### src/rtl/riscv_pkg.sv
// Shared fetch-path types and constants.
// Latency: n/a (types, constants and a pure helper function only).
// Backpressure: n/a.
package riscv_pkg;

  localparam int CPU_ADDR_BITS   = 32;
  localparam int CPU_INST_BITS   = 32;
  localparam int FETCH_PKT_BYTES = 8;
  localparam int FETCH_PKT_BITS  = 2 * CPU_INST_BITS;
  localparam int FETCH_OFF_BITS  = $clog2(FETCH_PKT_BYTES);

  // Packet handed to the instruction buffer: inst0 address, inst0-invalid flag, {inst1, inst0}
  typedef struct packed {
    logic [CPU_ADDR_BITS-1:0]  addr;
    logic                      kill;
    logic [FETCH_PKT_BITS-1:0] data;
  } fetch_pkt_t;

  // Tag remembered per in-flight request so the response can be paired with its PC
  typedef struct packed {
    logic [CPU_ADDR_BITS-1:0] addr;
    logic                     kill;
  } fetch_tag_t;

  // RUN: every response is live. DRAIN: stale responses from before a redirect still to discard.
  typedef enum logic {
    FETCH_RUN   = 1'b0,
    FETCH_DRAIN = 1'b1
  } fetch_state_t;

  // Round an address down to its packet boundary
  function automatic logic [CPU_ADDR_BITS-1:0] pkt_align(input logic [CPU_ADDR_BITS-1:0] a);
    return {a[CPU_ADDR_BITS-1:FETCH_OFF_BITS], {FETCH_OFF_BITS{1'b0}}};
  endfunction

endpackage

### src/rtl/fetch_resp_queue.sv
// Small synchronous FIFO with a synchronous clear; head is visible combinationally from storage.
// Latency: a push is visible at the head the cycle after it is written (no bypass).
// Backpressure: push into a full queue is ignored unless a pop happens the same cycle; clear wins.
module fetch_resp_queue
  import riscv_pkg::*;
#(
  parameter int WIDTH = $bits(fetch_pkt_t),
  parameter int DEPTH = 2
) (
  input  logic                     clk,
  input  logic                     rst,
  input  logic                     clr,
  input  logic                     push_vld,
  input  logic [WIDTH-1:0]         push_dat,
  input  logic                     pop_vld,
  output logic [WIDTH-1:0]         head_dat,
  output logic                     head_vld,
  output logic [$clog2(DEPTH):0]   count
);

  localparam int AW = $clog2(DEPTH);

  logic [WIDTH-1:0] mem [DEPTH];
  logic [AW:0]      wr_ptr;
  logic [AW:0]      rd_ptr;
  logic             full;
  logic             do_push;
  logic             do_pop;

  assign count    = wr_ptr - rd_ptr;
  assign full     = (count == (AW + 1)'(DEPTH));
  assign head_vld = (count != '0);
  assign head_dat = mem[rd_ptr[AW-1:0]];
  assign do_pop   = pop_vld && head_vld;
  assign do_push  = push_vld && (!full || do_pop);

  // Pointer update; the extra wrap bit distinguishes full from empty
  always_ff @(posedge clk) begin
    if (rst || clr) begin
      wr_ptr <= '0;
      rd_ptr <= '0;
    end else begin
      if (do_push) wr_ptr <= wr_ptr + 1'b1;
      if (do_pop)  rd_ptr <= rd_ptr + 1'b1;
    end
  end

  // Payload storage; contents are don't-care while the slot is empty, so no reset
  always_ff @(posedge clk) begin
    if (do_push) mem[wr_ptr[AW-1:0]] <= push_dat;
  end

endmodule

### src/rtl/fetch_unit.sv
// Fetch PC owner: issues aligned 2-instruction ICache requests and pushes in-order packets to the buffer.
// Latency: ICache response -> icache_dout_val 1 cycle; first request the cycle after rst drops.
// Backpressure: credit limit MAX_INFLIGHT over outstanding + queued; head holds while !inst_buffer_rdy.
// Optional FETCH_PERF_EN adds perf_fetch_pkts / perf_stall_cycles counters.
module fetch_unit
  import riscv_pkg::*;
#(
  parameter logic [31:0] RESET_PC     = 32'h0000_0000,
  parameter int          MAX_INFLIGHT = 2
) (
  input  logic        clk,
  input  logic        rst,
  input  logic        redirect_val,
  input  logic [31:0] redirect_pc,
  output logic        icache_req_val,
  output logic [31:0] icache_req_addr,
  input  logic        icache_req_rdy,
  input  logic        icache_resp_val,
  input  logic [63:0] icache_resp_data,
  output logic [31:0] pc,
  output logic [63:0] icache_dout,
  output logic        icache_dout_val,
  input  logic        inst_buffer_rdy,
  output logic        fetch_inst0_kill
`ifdef FETCH_PERF_EN
  ,
  output logic [31:0] perf_fetch_pkts,
  output logic [31:0] perf_stall_cycles
`endif
);

  localparam int CW = $clog2(MAX_INFLIGHT) + 1;

  fetch_state_t  state;
  logic [31:0]   fetch_pc;
  logic          kill_pending;
  logic [CW-1:0] outstanding;
  logic [CW-1:0] drop_cnt;
  logic [CW-1:0] drop_next;
  logic [CW-1:0] q_count;
  logic [CW-1:0] tag_count;
  logic [CW:0]   credits_used;
  logic          issue;
  logic          resp_keep;
  logic          pop;
  logic          tag_vld;
  fetch_tag_t    tag_in;
  fetch_tag_t    tag_head;
  fetch_pkt_t    pkt_in;
  fetch_pkt_t    pkt_head;

  // Credits cover requests in the ICache plus packets waiting here, so a response always has a slot
  assign credits_used    = {1'b0, outstanding} + {1'b0, q_count};
  assign icache_req_val  = !rst && !redirect_val && (credits_used < (CW + 1)'(MAX_INFLIGHT));
  assign icache_req_addr = fetch_pc;
  assign issue           = icache_req_val && icache_req_rdy;

  // A response arriving with a redirect is stale by definition; in DRAIN it belongs to the old path
  assign resp_keep = icache_resp_val && !redirect_val && (state == FETCH_RUN);
  assign pop       = icache_dout_val && inst_buffer_rdy;
  assign drop_next = outstanding - CW'(icache_resp_val);

  assign tag_in = '{addr: fetch_pc, kill: kill_pending};
  assign pkt_in = '{addr: tag_head.addr, kill: tag_head.kill, data: icache_resp_data};

  fetch_resp_queue #(
    .WIDTH ($bits(fetch_tag_t)),
    .DEPTH (MAX_INFLIGHT)
  ) u_tag_fifo (
    .clk      (clk),
    .rst      (rst),
    .clr      (redirect_val),
    .push_vld (issue),
    .push_dat (tag_in),
    .pop_vld  (resp_keep),
    .head_dat (tag_head),
    .head_vld (tag_vld),
    .count    (tag_count)
  );

  fetch_resp_queue #(
    .WIDTH ($bits(fetch_pkt_t)),
    .DEPTH (MAX_INFLIGHT)
  ) u_out_queue (
    .clk      (clk),
    .rst      (rst),
    .clr      (redirect_val),
    .push_vld (resp_keep),
    .push_dat (pkt_in),
    .pop_vld  (pop),
    .head_dat (pkt_head),
    .head_vld (icache_dout_val),
    .count    (q_count)
  );

  assign pc               = pkt_head.addr;
  assign icache_dout      = pkt_head.data;
  assign fetch_inst0_kill = icache_dout_val && pkt_head.kill;

  // Fetch PC, credit accounting and the RUN/DRAIN stale-response tracker
  always_ff @(posedge clk) begin
    if (rst) begin
      state        <= FETCH_RUN;
      fetch_pc     <= pkt_align(RESET_PC);
      kill_pending <= 1'b0;
      outstanding  <= '0;
      drop_cnt     <= '0;
    end else begin
      outstanding <= outstanding + CW'(issue) - CW'(icache_resp_val);
      if (redirect_val) begin
        fetch_pc     <= pkt_align(redirect_pc);
        kill_pending <= redirect_pc[2];
        drop_cnt     <= drop_next;
        state        <= (drop_next != '0) ? FETCH_DRAIN : FETCH_RUN;
      end else begin
        if (issue) begin
          fetch_pc     <= fetch_pc + 32'd8;
          kill_pending <= 1'b0;
        end
        if (icache_resp_val && state == FETCH_DRAIN) begin
          drop_cnt <= drop_cnt - 1'b1;
          if (drop_cnt == CW'(1)) state <= FETCH_RUN;
        end
      end
    end
  end

`ifdef FETCH_PERF_EN
  // Delivered-packet and buffer-stall counters; free-running, wrap naturally
  always_ff @(posedge clk) begin
    if (rst) begin
      perf_fetch_pkts   <= '0;
      perf_stall_cycles <= '0;
    end else begin
      if (pop) perf_fetch_pkts <= perf_fetch_pkts + 32'd1;
      if (icache_dout_val && !inst_buffer_rdy) perf_stall_cycles <= perf_stall_cycles + 32'd1;
    end
  end
`endif

  // The ICache only answers requests it was given
  a_no_spurious_resp: assert property (@(posedge clk) disable iff (rst)
    !(icache_resp_val && outstanding == '0));

  // Live tags are exactly the outstanding requests not marked for dropping
  a_tag_count: assert property (@(posedge clk) disable iff (rst)
    tag_count == outstanding - drop_cnt);

  // A kept response always finds its tag
  a_tag_present: assert property (@(posedge clk) disable iff (rst)
    resp_keep |-> tag_vld);

  // Redirect targets are instruction aligned
  a_redirect_align: assert property (@(posedge clk) disable iff (rst)
    redirect_val |-> redirect_pc[1:0] == 2'b00);

endmodule

### config.mk
export PLATFORM = ihp-sg13g2
export DESIGN_NAME = fetch_unit
export DESIGN_NICKNAME = d
export VERILOG_FILES = /design/src/rtl/riscv_pkg.sv /design/src/rtl/fetch_resp_queue.sv /design/src/rtl/fetch_unit.sv
export SDC_FILE = /design/constraint.sdc
export NUM_CORES = 1
export LEC_CHECK = 0
export ABC_CLOCK_PERIOD_IN_PS = 3300
export BUFFER_PORTS_ARGS = -buffer_cell sg13g2_buf_2
export CAP_MARGIN = 10
export CORE_MARGIN = 20
export CORE_UTILIZATION = 32
export DETAILED_ROUTE_END_ITERATION = 16
export SYNTH_ARGS = -nofsm -noshare
export SYNTH_HDL_FRONTEND = slang
export SYNTH_SLANG_ARGS = --single-unit
export TNS_END_PERCENT = 1
### constraint.sdc
create_clock -name clk -period 3.3 [get_ports clk]
set_clock_uncertainty 0.05 [all_clocks]
set_input_delay 0.66 -clock clk [delete_from_list [all_inputs] [get_ports clk]]
set_output_delay 0.66 -clock clk [all_outputs]
set_load 0.1 [all_outputs]
# Word level (Yosys, flattened, before mapping)
# Memories as Yosys holds them, arrays and structs flattened. A register that Yosys moved wholly into a read port is not among the register bits.
# Cells that the tools add are included.
# Widths: inputs -> output; s select.
[op_classes]
eq_ne = 3
div = 0
n_lt_le_gt_ge = 1
muxes = 18
shifts = 0
addsub = 12
mul = 0
n_reduce_logical = 27
bitwise = 1
[op_table]
columns = ["operator", "n"]
rows = [
  ["$mux 32", 2],
  ["$add 32x4->32 const B", 1],
  ["$mux 1", 14],
  ["$logic_and 1x1->1", 12],
  ["$reduce_bool 2->1", 6],
  ["$add 2x1->2 const B", 4],
  ["$eq 2x2->1 const B", 2],
  ["$logic_not 1->1", 4],
  ["$mux 2", 2],
  ["$sub 2x1->2", 2],
  ["$sub 2x2->2", 2],
  ["$add 2x2->3", 1],
  ["$logic_or 1x1->1", 3],
  ["$lt 3x2->1 const B", 1],
  ["$add 2x1->2", 1],
  ["$eq 2x1->1 const B", 1],
  ["$reduce_and 2->1", 1],
  ["$reduce_or 2->1", 1],
  ["$sub 2x1->2 const B", 1],
  ["$not 1->1", 1],
]
[totals]
wordCells = 74
n_memories = 2
mem_bits_ro = 0
ram_bits = 260
latch_bits = 0
input_bits = 102
regBits = 46
[memory_table]
columns = ["name", "words", "width", "read_ports", "rd_clocked_by_memory_dff", "write_ports", "line", "source"]
rows = [
  ["u_out_queue.mem", 2, 97, 1, 1, 1, "fetch_resp_queue.sv:23", "logic [WIDTH-1:0] mem [DEPTH];"],
  ["u_tag_fifo.mem", 2, 33, 1, 1, 1, "fetch_resp_queue.sv:23", ""],
]

# Logic depth before layout (Yosys ltp)
# Gate-level depths: netlist of the first run.
[depth]
ltp_word = 8
depth_mapped = 10

# By module
# A second synthesis of the first run with hierarchy kept.
[hier_totals]
hier_cells = 1039
area_unflattened_um2 = 26045.3
[modules_own_cells]
columns = ["mod", "instances", "cells_per_inst", "area_each_um2"]
rows = [
  ["fetch_resp_queue (u_out_queue)", 1, 560, 16208.0],
  ["fetch_resp_queue (u_tag_fifo)", 1, 214, 5835.1],
  ["fetch_unit", 1, 265, 4002.2],
]

# Worst setup path after synthesis of the first run
# Ideal clock, no wire load.
[synth_path]
path_type = "input-to-output"
startpoint = "input redirect_val"
endpoint = "output icache_req_val"
setup_slack_ps = 1057
cell_stages = 3
arrival_time_ps = 1533
path_cell_list = "buf_2 or3_1 a21oi_1"
[synth_between]
elab_chain_len = 3
[synth_lines]
columns = ["item", "line", "source"]
rows = [
  ["start, declared", "fetch_unit.sv:13", "input logic redirect_val,"],
  ["$logic_not 1->1", "fetch_unit.sv:54", "assign icache_req_val = !rst && !redirect_val && (credits_used < (CW + 1)'(MAX_INFLIGHT));"],
  ["$logic_and 1x1->1 (2 in a row)", "fetch_unit.sv:54", ""],
  ["end, declared", "fetch_unit.sv:15", "output logic icache_req_val,"],
]
# No other way between the ends.

==> flow_metrics.tcl, run 1 <==
set metrics [dict create \
    outcome "finished, final reports clean" \
    peakVddDrop_mv 5.26 \
    num_antenna_cells 0 \
    critPathCapture "pc[18]" \
    drv_fanout 0 \
    power_density_nw_per_um2 360 \
    critPathArrivalTime_ns 1.71 \
    period_needed_ns 2.42 \
    dr.pass1.iters 4 \
    cp-end-kind "output pin" \
    power.total_w 0.0110 \
    postCtsResizedCells 0 \
    hpwl_um 37200 \
    routabilityCongestion 0.538 \
    highest_layer "Metal4" \
    routed-via-count 9016 \
    syn_area_um2 24400 \
    num_rows 72 \
    cts.sinks 293 \
    slew_headroom_pct 86.0 \
    synthToLayoutAreaGrowth_pct 24.7 \
    io_buffers 224 \
    cts_setup_buffers 0 \
    r2r_slack_ns 1.43 \
    drv_cap 0 \
    crit_path_start_kind "flip-flop" \
    grt.total_usage_pct 6.11 \
    ios 233 \
    synth_cell_type_count 35 \
    h-tree-depth 3 \
    antenna_found_initial 0 \
    cts_tree "done" \
    synth_largest_area_cell "dfrbpq_1" \
    clkLatencyLatePin_ns 0.33 \
    die_w_um 316 \
    drt-metal2-wl_um 23500 \
    finalSetupTns_ns 0 \
    ys_seq_elements 293 \
    num-nets-final 1779 \
    synthCells 1109 \
    dr_wl_metal4_um 289 \
    yosysSeqAreaShare_pct 58.8 \
    wire_per_inst_um 28.2 \
    cp_max_fo 8 \
    final.period_utilization_pct 73.2 \
    leakage_nw 2960 \
    postCtsHoldBufs 0 \
    worstReg2RegEnd "u_out_queue.mem[1][0]" \
    well_tap_count 0 \
    syn_area_per_cell_um2 22.0 \
    viasPerCell 5.37 \
    die-area_um2 99900 \
    report.final.slew_viol_count 0 \
    die_h_um 316 \
    path_class "flip-flop to output pin" \
    drive_gt1_share_pct 17.0 \
    finalHoldViolCount 0 \
    hold_start "u_out_queue.mem[0][64]" \
    ys_warn_count 1 \
    cts-root-buf "buf_8" \
    grt_pass1_wl_um 70600 \
    max_clock_freq_mhz 414 \
    drtAntennaViolNets 0 \
    rr_startpoint "state" \
    grt_pass1_vias 9945 \
    overflow 0 \
    start_util_pct 32.5 \
    hold_path.class "flip-flop to flip-flop" \
    clk_pin_slew_ns 0.03 \
    drt_iter0_markers 307 \
    rr_worst_depth 7 \
    grt_max_degree 9 \
    rsz0062_at_grt "false" \
    synth_top_area_share_pct 58.8 \
    wl_metal3_um 23600 \
    cts_buffers 46 \
    coreArea_um2 75000 \
    place_area_um2 28400 \
    synthTopCellsByArea "dfrbpq_1, mux2_1, a21oi_1" \
    hold_ws_ns 0.230 \
    tightest_slew_ns 0.352 \
    drc 0 \
    finalSetupViolCount 0 \
    fin_area_um2 30400 \
    routed_wirelength_um 47400 \
    critical_path_required_ns 2.59 \
    clock_path_buffers 3 \
]
## layer usage
layer | vias to the layer above | global-route usage, %
Metal1 | 4952 | -
Metal5 | - | 0
Metal3 | 79 | 10.9
Metal2 | 3985 | 13.7
Metal4 | 0 | 0
## worst max-delay path, cell delays in order (launching register included)
cell      delay, ns
dfrbpq_1       0.31
buf_2          0.20
buf_2          0.17
buf_1          0.26
mux2_1         0.23
buf_2          0.20
## synthesized netlist by cell type (all sizes together)
cell	count
a21o	2
a21oi	90
a221oi	3
a22oi	9
and2	4
and3	5
and4	6
buf	98
dfrbpq	293
inv	14
mux2	287
nand2	53
nand2b	7
nand3	14
nand3b	2
nand4	12
nor2	65
nor2b	36
nor3	27
nor4	9
o21ai	46
or2	4
or3	2
or4	2
tiehi	1
tielo	1
xnor2	9
xor2	8
## worst min path at each step
stage	to	cells past startpoint
floorplan	u_out_queue.mem[0][68]	2
global placement	u_out_queue.mem[0][91]	2
detailed placement	u_out_queue.mem[0][88]	2
CTS	u_out_queue.mem[0][88]	2
global route	u_out_queue.mem[0][89]	2
finish	u_out_queue.mem[0][64]	2
## sequential cells by signal, summed over array words and instances, names as in the netlist, named ones only
name,cells
drop_cnt,2
icache_req_addr,29
kill_pending,1
outstanding,2
state,1
u_out_queue.mem,188
u_out_queue.rd_ptr,2
u_out_queue.wr_ptr,2
u_tag_fifo.mem,60
u_tag_fifo.rd_ptr,2
u_tag_fifo.wr_ptr,2
## power by group
part	internal, W	switching, W	total [W]
clock network	0.00198	0.00104	0.00302
logic	0.000623	0.00142	0.00204
registers	0.00566	0.000220	0.00588
## area by class of cell
type,instances,area [um^2]
timing repair buffer,321,2750
multi-input combinational,702,9030
tie,299,2170
inverter,14,78.0
fill,4556,44600
sequential,293,14400
clock buffer,50,2050
## cells by family (layout without fill, tap and decap cells)
logic type | Yosys count | after routing | synth area share (%)
flip-flops | 293 | 293 | 58.8
multiplexers | 287 | 287 | 21.3
AND/OR/NAND/NOR | 248 | 248 | 8.92
AO/OA/AOI/OAI | 150 | 150 | 5.74
buffers and inverters | 112 | 385 | 4.11
XOR/XNOR | 17 | 17 | 1.01
other | 2 | 299 | 0.0595
## metrics by stage
step | worst slack (ns) | std cells | utilization (%)
after floorplan | 1.06 | 1406 | -
after global placement | 0.825 | 1629 | 37.8
after global routing | 0.656 | 1679 | 40.6
after CTS | 0.757 | 1679 | 40.6
final | 0.884 | 1679 | 40.6
after detailed placement | 0.797 | 1629 | 37.8
## cells in the final DEF, fill, tap and decap left out, types with 5 or more instances in the layout
cell type / Yosys / routed
a21oi_1: 90 / 90
a22oi_1: 9 / 9
and3_1: 5 / 5
and4_1: 6 / 6
buf_1: 49 / 90
buf_16: 0 / 40
buf_2: 36 / 231
buf_8: 6 / 10
dfrbpq_1: 293 / 293
inv_1: 13 / 13
mux2_1: 287 / 287
nand2_1: 53 / 53
nand2b_1: 7 / 7
nand3_1: 14 / 14
nand4_1: 12 / 12
nor2_1: 63 / 63
nor2b_1: 36 / 36
nor3_1: 26 / 26
nor4_1: 8 / 8
o21ai_1: 46 / 46
tiehi: 1 / 293
tielo: 1 / 6
xnor2_1: 9 / 9
xor2_1: 8 / 8
(Power assumes the default switching activity.)
==> run 2: changes to the inputs <==
--- a/config.mk
+++ b/config.mk
@@ -5,7 +5,7 @@
 export SDC_FILE = /design/constraint.sdc
 export NUM_CORES = 1
 export LEC_CHECK = 0
-export ABC_CLOCK_PERIOD_IN_PS = 3300
+export ABC_CLOCK_PERIOD_IN_PS = 2500
 export BUFFER_PORTS_ARGS = -buffer_cell sg13g2_buf_2
 export CAP_MARGIN = 10
 export CORE_MARGIN = 20
==> constraint.sdc (replaced) <==
create_clock -name clk -period 2.5 [get_ports clk]
set_clock_uncertainty 0.05 [all_clocks]
set_input_delay 0.5 -clock clk [delete_from_list [all_inputs] [get_ports clk]]
set_output_delay 0.5 -clock clk [all_outputs]
set_load 0.1 [all_outputs]
==> run 2 against run 1 <==
- register-to-register slack lost 0.78 ns
- wire length up 0.17%
- critical path depth stayed put
- combinational power rose by 33%
- worst hold slack is essentially flat
- count of clock-buffer cells in the layout unchanged
- final area grew 0.37%
- critical endpoint is now icache_dout[57]
- sequential power up 32%
- utilization grew 0.15 points
- global-route usage is essentially flat
- non-clock buffer count is 6 higher
==> flow_metrics.tcl, run 2 (same netlist as run 1, synthesis figures left out) <==
set metrics [dict create \
    wire_per_inst_um 28.2 \
    dr.pass1.iters 4 \
    period_needed_ns 2.12 \
    routabilityCongestion 0.536 \
    drtAntennaViolNets 0 \
    finalSetupTns_ns 0 \
    cts.sinks 293 \
    drive_gt1_share_pct 17.4 \
    num-nets-final 1785 \
    finalSetupViolCount 0 \
    drv_cap 0 \
    die_w_um 316 \
    cp-end-kind "output pin" \
    cts_buffers 46 \
    outcome "finished, final reports clean" \
    drt_iter0_markers 302 \
    leakage_nw 2970 \
    synthToLayoutAreaGrowth_pct 25.2 \
    fillCellCount 4496 \
    grt_max_degree 9 \
    postCtsHoldBufs 0 \
    num_antenna_cells 0 \
    hpwl_um 37300 \
    clock_path_buffers 3 \
    die-area_um2 99900 \
    drv_fanout 0 \
    peakVddDrop_mv 6.70 \
    h-tree-depth 3 \
    grt_pass1_vias 9896 \
    rsz0062_at_grt "false" \
    grt_pass1_wl_um 71100 \
    clkLatencyLatePin_ns 0.32 \
    die_h_um 316 \
    dp_cells 1635 \
    routed_wirelength_um 47500 \
    critical_path_required_ns 1.95 \
    grt.total_usage_pct 6.13 \
    clk_pin_slew_ns 0.02 \
    cts_tree "done" \
    slew_headroom_pct 84.1 \
    wl_metal3_um 23800 \
    report.final.slew_viol_count 0 \
    final.period_utilization_pct 84.7 \
    num_rows 72 \
    path_class "flip-flop to output pin" \
    io_buffers 224 \
    dr_wl_metal4_um 477 \
    fin_cells 1685 \
    cts-root-buf "buf_8" \
    cts_setup_buffers 0 \
    ios 233 \
    postCtsResizedCells 0 \
    well_tap_count 0 \
    routed-via-count 9125 \
    crit_path_start_kind "flip-flop" \
    power_density_nw_per_um2 474 \
    cp_max_fo 8 \
    drt-metal2-wl_um 23200 \
    coreArea_um2 75000 \
    start_util_pct 32.5 \
    layout_common_cells "dfrbpq_1, tiehi, mux2_1, buf_2, a21oi_1" \
    max_clock_freq_mhz 473 \
    antenna_found_initial 0 \
    tightest_slew_ns 0.400 \
    drc 0 \
    viasPerCell 5.42 \
    hold_path.class "flip-flop to flip-flop" \
    overflow 0 \
    finalHoldViolCount 0 \
    critPathArrivalTime_ns 1.57 \
    r2r_slack_ns 0.65 \
    largest_register_ffs 188 \
]
==> run 2: through the flow <==
step	setup slack, ns	power (W)	utilization (%)	hold WS, ns	area, um^2
2_1_floorplan	0.577	0.00990	-	0.212	26600
3_3_place_gp	0.328	0.0105	38.0	0.221	28500
3_5_place_dp	0.264	0.0105	38.0	0.226	28500
4_1_cts	0.313	0.0146	40.7	0.233	30500
5_1_grt	0.215	0.0150	40.7	0.241	30500
6_report	0.384	0.0145	40.7	0.230	30500
==> run 2: cell type report <==
| type | instances | area (um^2) | area share (%) |
|---|---|---|---|
| Clock buffer | 50 | 2050 | 6.71 |
| Inverter | 14 | 78.0 | 0.255 |
| Multi-Input combinational cell | 702 | 9030 | 29.6 |
| Sequential cell | 293 | 14400 | 47.0 |
| Tie cell | 299 | 2170 | 7.10 |
| Timing Repair Buffer | 327 | 2860 | 9.37 |
==> run 2: metal layers <==
metal | vias to the layer above | share of wire [%] | track usage (%)
Metal3 | 89 | 50 | 11.1
Metal5 | - | 0.0084 | 0
Metal2 | 4074 | 49 | 13.6
Metal4 | 2 | 1.0 | 0.0171
Metal1 | 4960 | - | -
==> run 2: where the power goes <==
part | total (W) | switching, W | internal [W]
logic | 0.00271 | 0.00188 | 0.000825
registers | 0.00777 | 0.000292 | 0.00748
clock network | 0.00399 | 0.00138 | 0.00261
total | 0.0145 | 0.00355 | 0.0109
==> run 2: critical path, cell delays in order (launching register included) <==
cell and delay [ns]:
dfrbpq_1 0.29, buf_4 0.19, buf_8 0.10, buf_1 0.22
mux2_1 0.24, buf_2 0.21
==> run 2: final timing paths <==
check	from	cells after the start	end
min reg2reg	u_out_queue.mem[0][86]	2	u_out_queue.mem[0][86]
max	flip-flop	5	icache_dout[57]
min	u_out_queue.mem[0][86]	2	u_out_queue.mem[0][86]
max reg2reg	u_out_queue.wr_ptr[1]	7	u_tag_fifo.mem[0][27]
==> run 3: changes to the inputs <==
--- a/config.mk
+++ b/config.mk
@@ -5,7 +5,7 @@
 export SDC_FILE = /design/constraint.sdc
 export NUM_CORES = 1
 export LEC_CHECK = 0
-export ABC_CLOCK_PERIOD_IN_PS = 2500
+export ABC_CLOCK_PERIOD_IN_PS = 2100
 export BUFFER_PORTS_ARGS = -buffer_cell sg13g2_buf_2
 export CAP_MARGIN = 10
 export CORE_MARGIN = 20
==> constraint.sdc (replaced) <==
create_clock -name clk -period 2.1 [get_ports clk]
set_clock_uncertainty 0.05 [all_clocks]
set_input_delay 0.42 -clock clk [delete_from_list [all_inputs] [get_ports clk]]
set_output_delay 0.42 -clock clk [all_outputs]
set_load 0.1 [all_outputs]
==> run 3 against run 2 <==
- sequential share of layout area decreased by 2.0 points
- clock power increased by 19%
- wire length increased by 1.9%
- via count decreased by 0.23%
- setup slack got worse by 0.19 ns
- highest routed layer is now Metal4
- utilization increased by 1.8 points
- sequential power increased by 19%
- critical path type unchanged
==> flow_metrics.tcl, run 3 (same netlist as run 1, synthesis figures left out) <==
set metrics [dict create \
    outcome "finished, final reports clean" \
    finalHoldViolCount 0 \
    report.final.slew_viol_count 0 \
    critPathArrivalTime_ns 1.44 \
    drive_gt1_share_pct 18.2 \
    well_tap_count 0 \
    clk_pin_slew_ns 0.03 \
    peakVddDrop_mv 11.8 \
    max_clock_freq_mhz 523 \
    cts_buffers 46 \
    hpwl_um 38500 \
    drtAntennaViolNets 0 \
    crit_path_start_kind "flip-flop" \
    dr.pass1.iters 4 \
    layout_common_cells "dfrbpq_1, tiehi, mux2_1, buf_2, a21oi_1" \
    viasPerCell 5.37 \
    critical_path_required_ns 1.63 \
    cts.sinks 293 \
    worstHoldEndpoint "u_out_queue.mem[0][96]" \
    cp_max_fo 8 \
    hold_path.class "flip-flop to flip-flop" \
    die_w_um 316 \
    routed-via-count 9104 \
    routed_wirelength_um 48400 \
    leakage_nw 2920 \
    tightest_slew_ns 0.276 \
    r2r_slack_ns 0.40 \
    wire_per_inst_um 28.5 \
    h-tree-depth 3 \
    start_util_pct 32.5 \
    hold_start "u_out_queue.mem[0][96]" \
    drc 0 \
    drt_iter0_markers 306 \
    hold_path_depth 2 \
    synthToLayoutAreaGrowth_pct 30.7 \
    rr_worst_depth 9 \
    rsz0062_at_grt "false" \
    coreArea_um2 75000 \
    cts_setup_buffers 0 \
    antenna_found_initial 0 \
    cts_tree "done" \
    largest_register_ffs 188 \
    power_density_nw_per_um2 558 \
    drv_cap 0 \
    die_h_um 316 \
    cp-end-kind "output pin" \
    period_needed_ns 1.91 \
    num_antenna_cells 0 \
    clkLatencyLatePin_ns 0.31 \
    die-area_um2 99900 \
    worstReg2RegEnd "icache_req_addr[29]" \
    final.period_utilization_pct 91.0 \
    num-nets-final 1794 \
    finalSetupTns_ns 0 \
    rr_startpoint "u_out_queue.wr_ptr[1]" \
    io_buffers 224 \
    num_rows 72 \
    clock_path_buffers 3 \
    slew_headroom_pct 89.0 \
    setup_ws_ns 0.190 \
    grt.total_usage_pct 6.24 \
    post-place-ws_ns 0.170 \
    path_class "flip-flop to output pin" \
    cts-root-buf "buf_8" \
    drv_fanout 0 \
    overflow 0 \
    postCtsHoldBufs 0 \
    routabilityCongestion 0.535 \
    grt_pass1_vias 10000 \
    ios 233 \
    finalSetupViolCount 0 \
    postCtsResizedCells 0 \
    grt_pass1_wl_um 72500 \
    grt_max_degree 9 \
]
-- run 3: changes by cell type in the layout (fill, tap and decap cells not counted), moves of 2 or more --
cell	before	now
buf_1	88	82
buf_16	40	75
buf_2	234	211
buf_4	2	6
buf_8	13	11
-- run 3: final cells by class --
cell class,instances,area [um^2]
Clock buffer,49,2030
Multi-Input combinational cell,702,9030
Fill cell,4398,43100
Timing Repair Buffer,336,4230
Sequential cell,293,14400
Clock inverter,2,12.7
Tie cell,299,2170
Inverter,14,78.0
-- run 3: critical path, stage by stage (launching register included) --
cell and delay [ns]:
dfrbpq_1 0.19, buf_2 0.15, buf_1 0.15, buf_1 0.26, mux2_1 0.26, buf_16 0.11
-- run 3: where the power goes --
group	internal, W	switching, W	total (W)
logic	0.00148	0.00234	0.00381
clock network	0.00308	0.00165	0.00473
registers	0.00890	0.000344	0.00924
total	0.0135	0.00433	0.0178
-- run 3: through the flow --
| step | instances | utilization [%] | power [W] | hold WS (ns) | area [um^2] |
|---|---|---|---|---|---|
| 2_1_floorplan | 1406 | - | 0.0118 | 0.212 | 26600 |
| 3_3_place_gp | 1644 | 39.8 | 0.0131 | 0.222 | 29900 |
| 3_5_place_dp | 1644 | 39.8 | 0.0131 | 0.226 | 29900 |
| 4_1_cts | 1695 | 42.5 | 0.0179 | 0.188 | 31900 |
| 5_1_grt | 1695 | 42.5 | 0.0184 | 0.186 | 31900 |
| 6_report | 1695 | 42.5 | 0.0178 | 0.230 | 31900 |
-- run 3: worst max-delay path by stage --
stage / startpoint / to / slack [ns] / cells past startpoint
6_report: flip-flop / icache_dout[18] / 0.19 / 5
2_1_floorplan: icache_req_addr[5] / icache_req_addr[15] / 0.24 / 9
3_5_place_dp: redirect_val / u_out_queue.mem[0][90] / 0.17 / 9
5_1_grt: flip-flop / icache_dout[16] / 0.03 / 5
3_3_place_gp: redirect_val / u_out_queue.mem[0][19] / 0.19 / 8
4_1_cts: flip-flop / icache_dout[20] / 0.11 / 5
-- run 3: per-layer routing --
metal | up-vias | routed length [um] | GRT usage [%]
Metal2 | 4059 | 24200 | 14.1
Metal1 | 4989 | - | -
Metal4 | 0 | 244 | 0.00427
Metal3 | 56 | 23900 | 11.1
Metal5 | - | 0 | 0
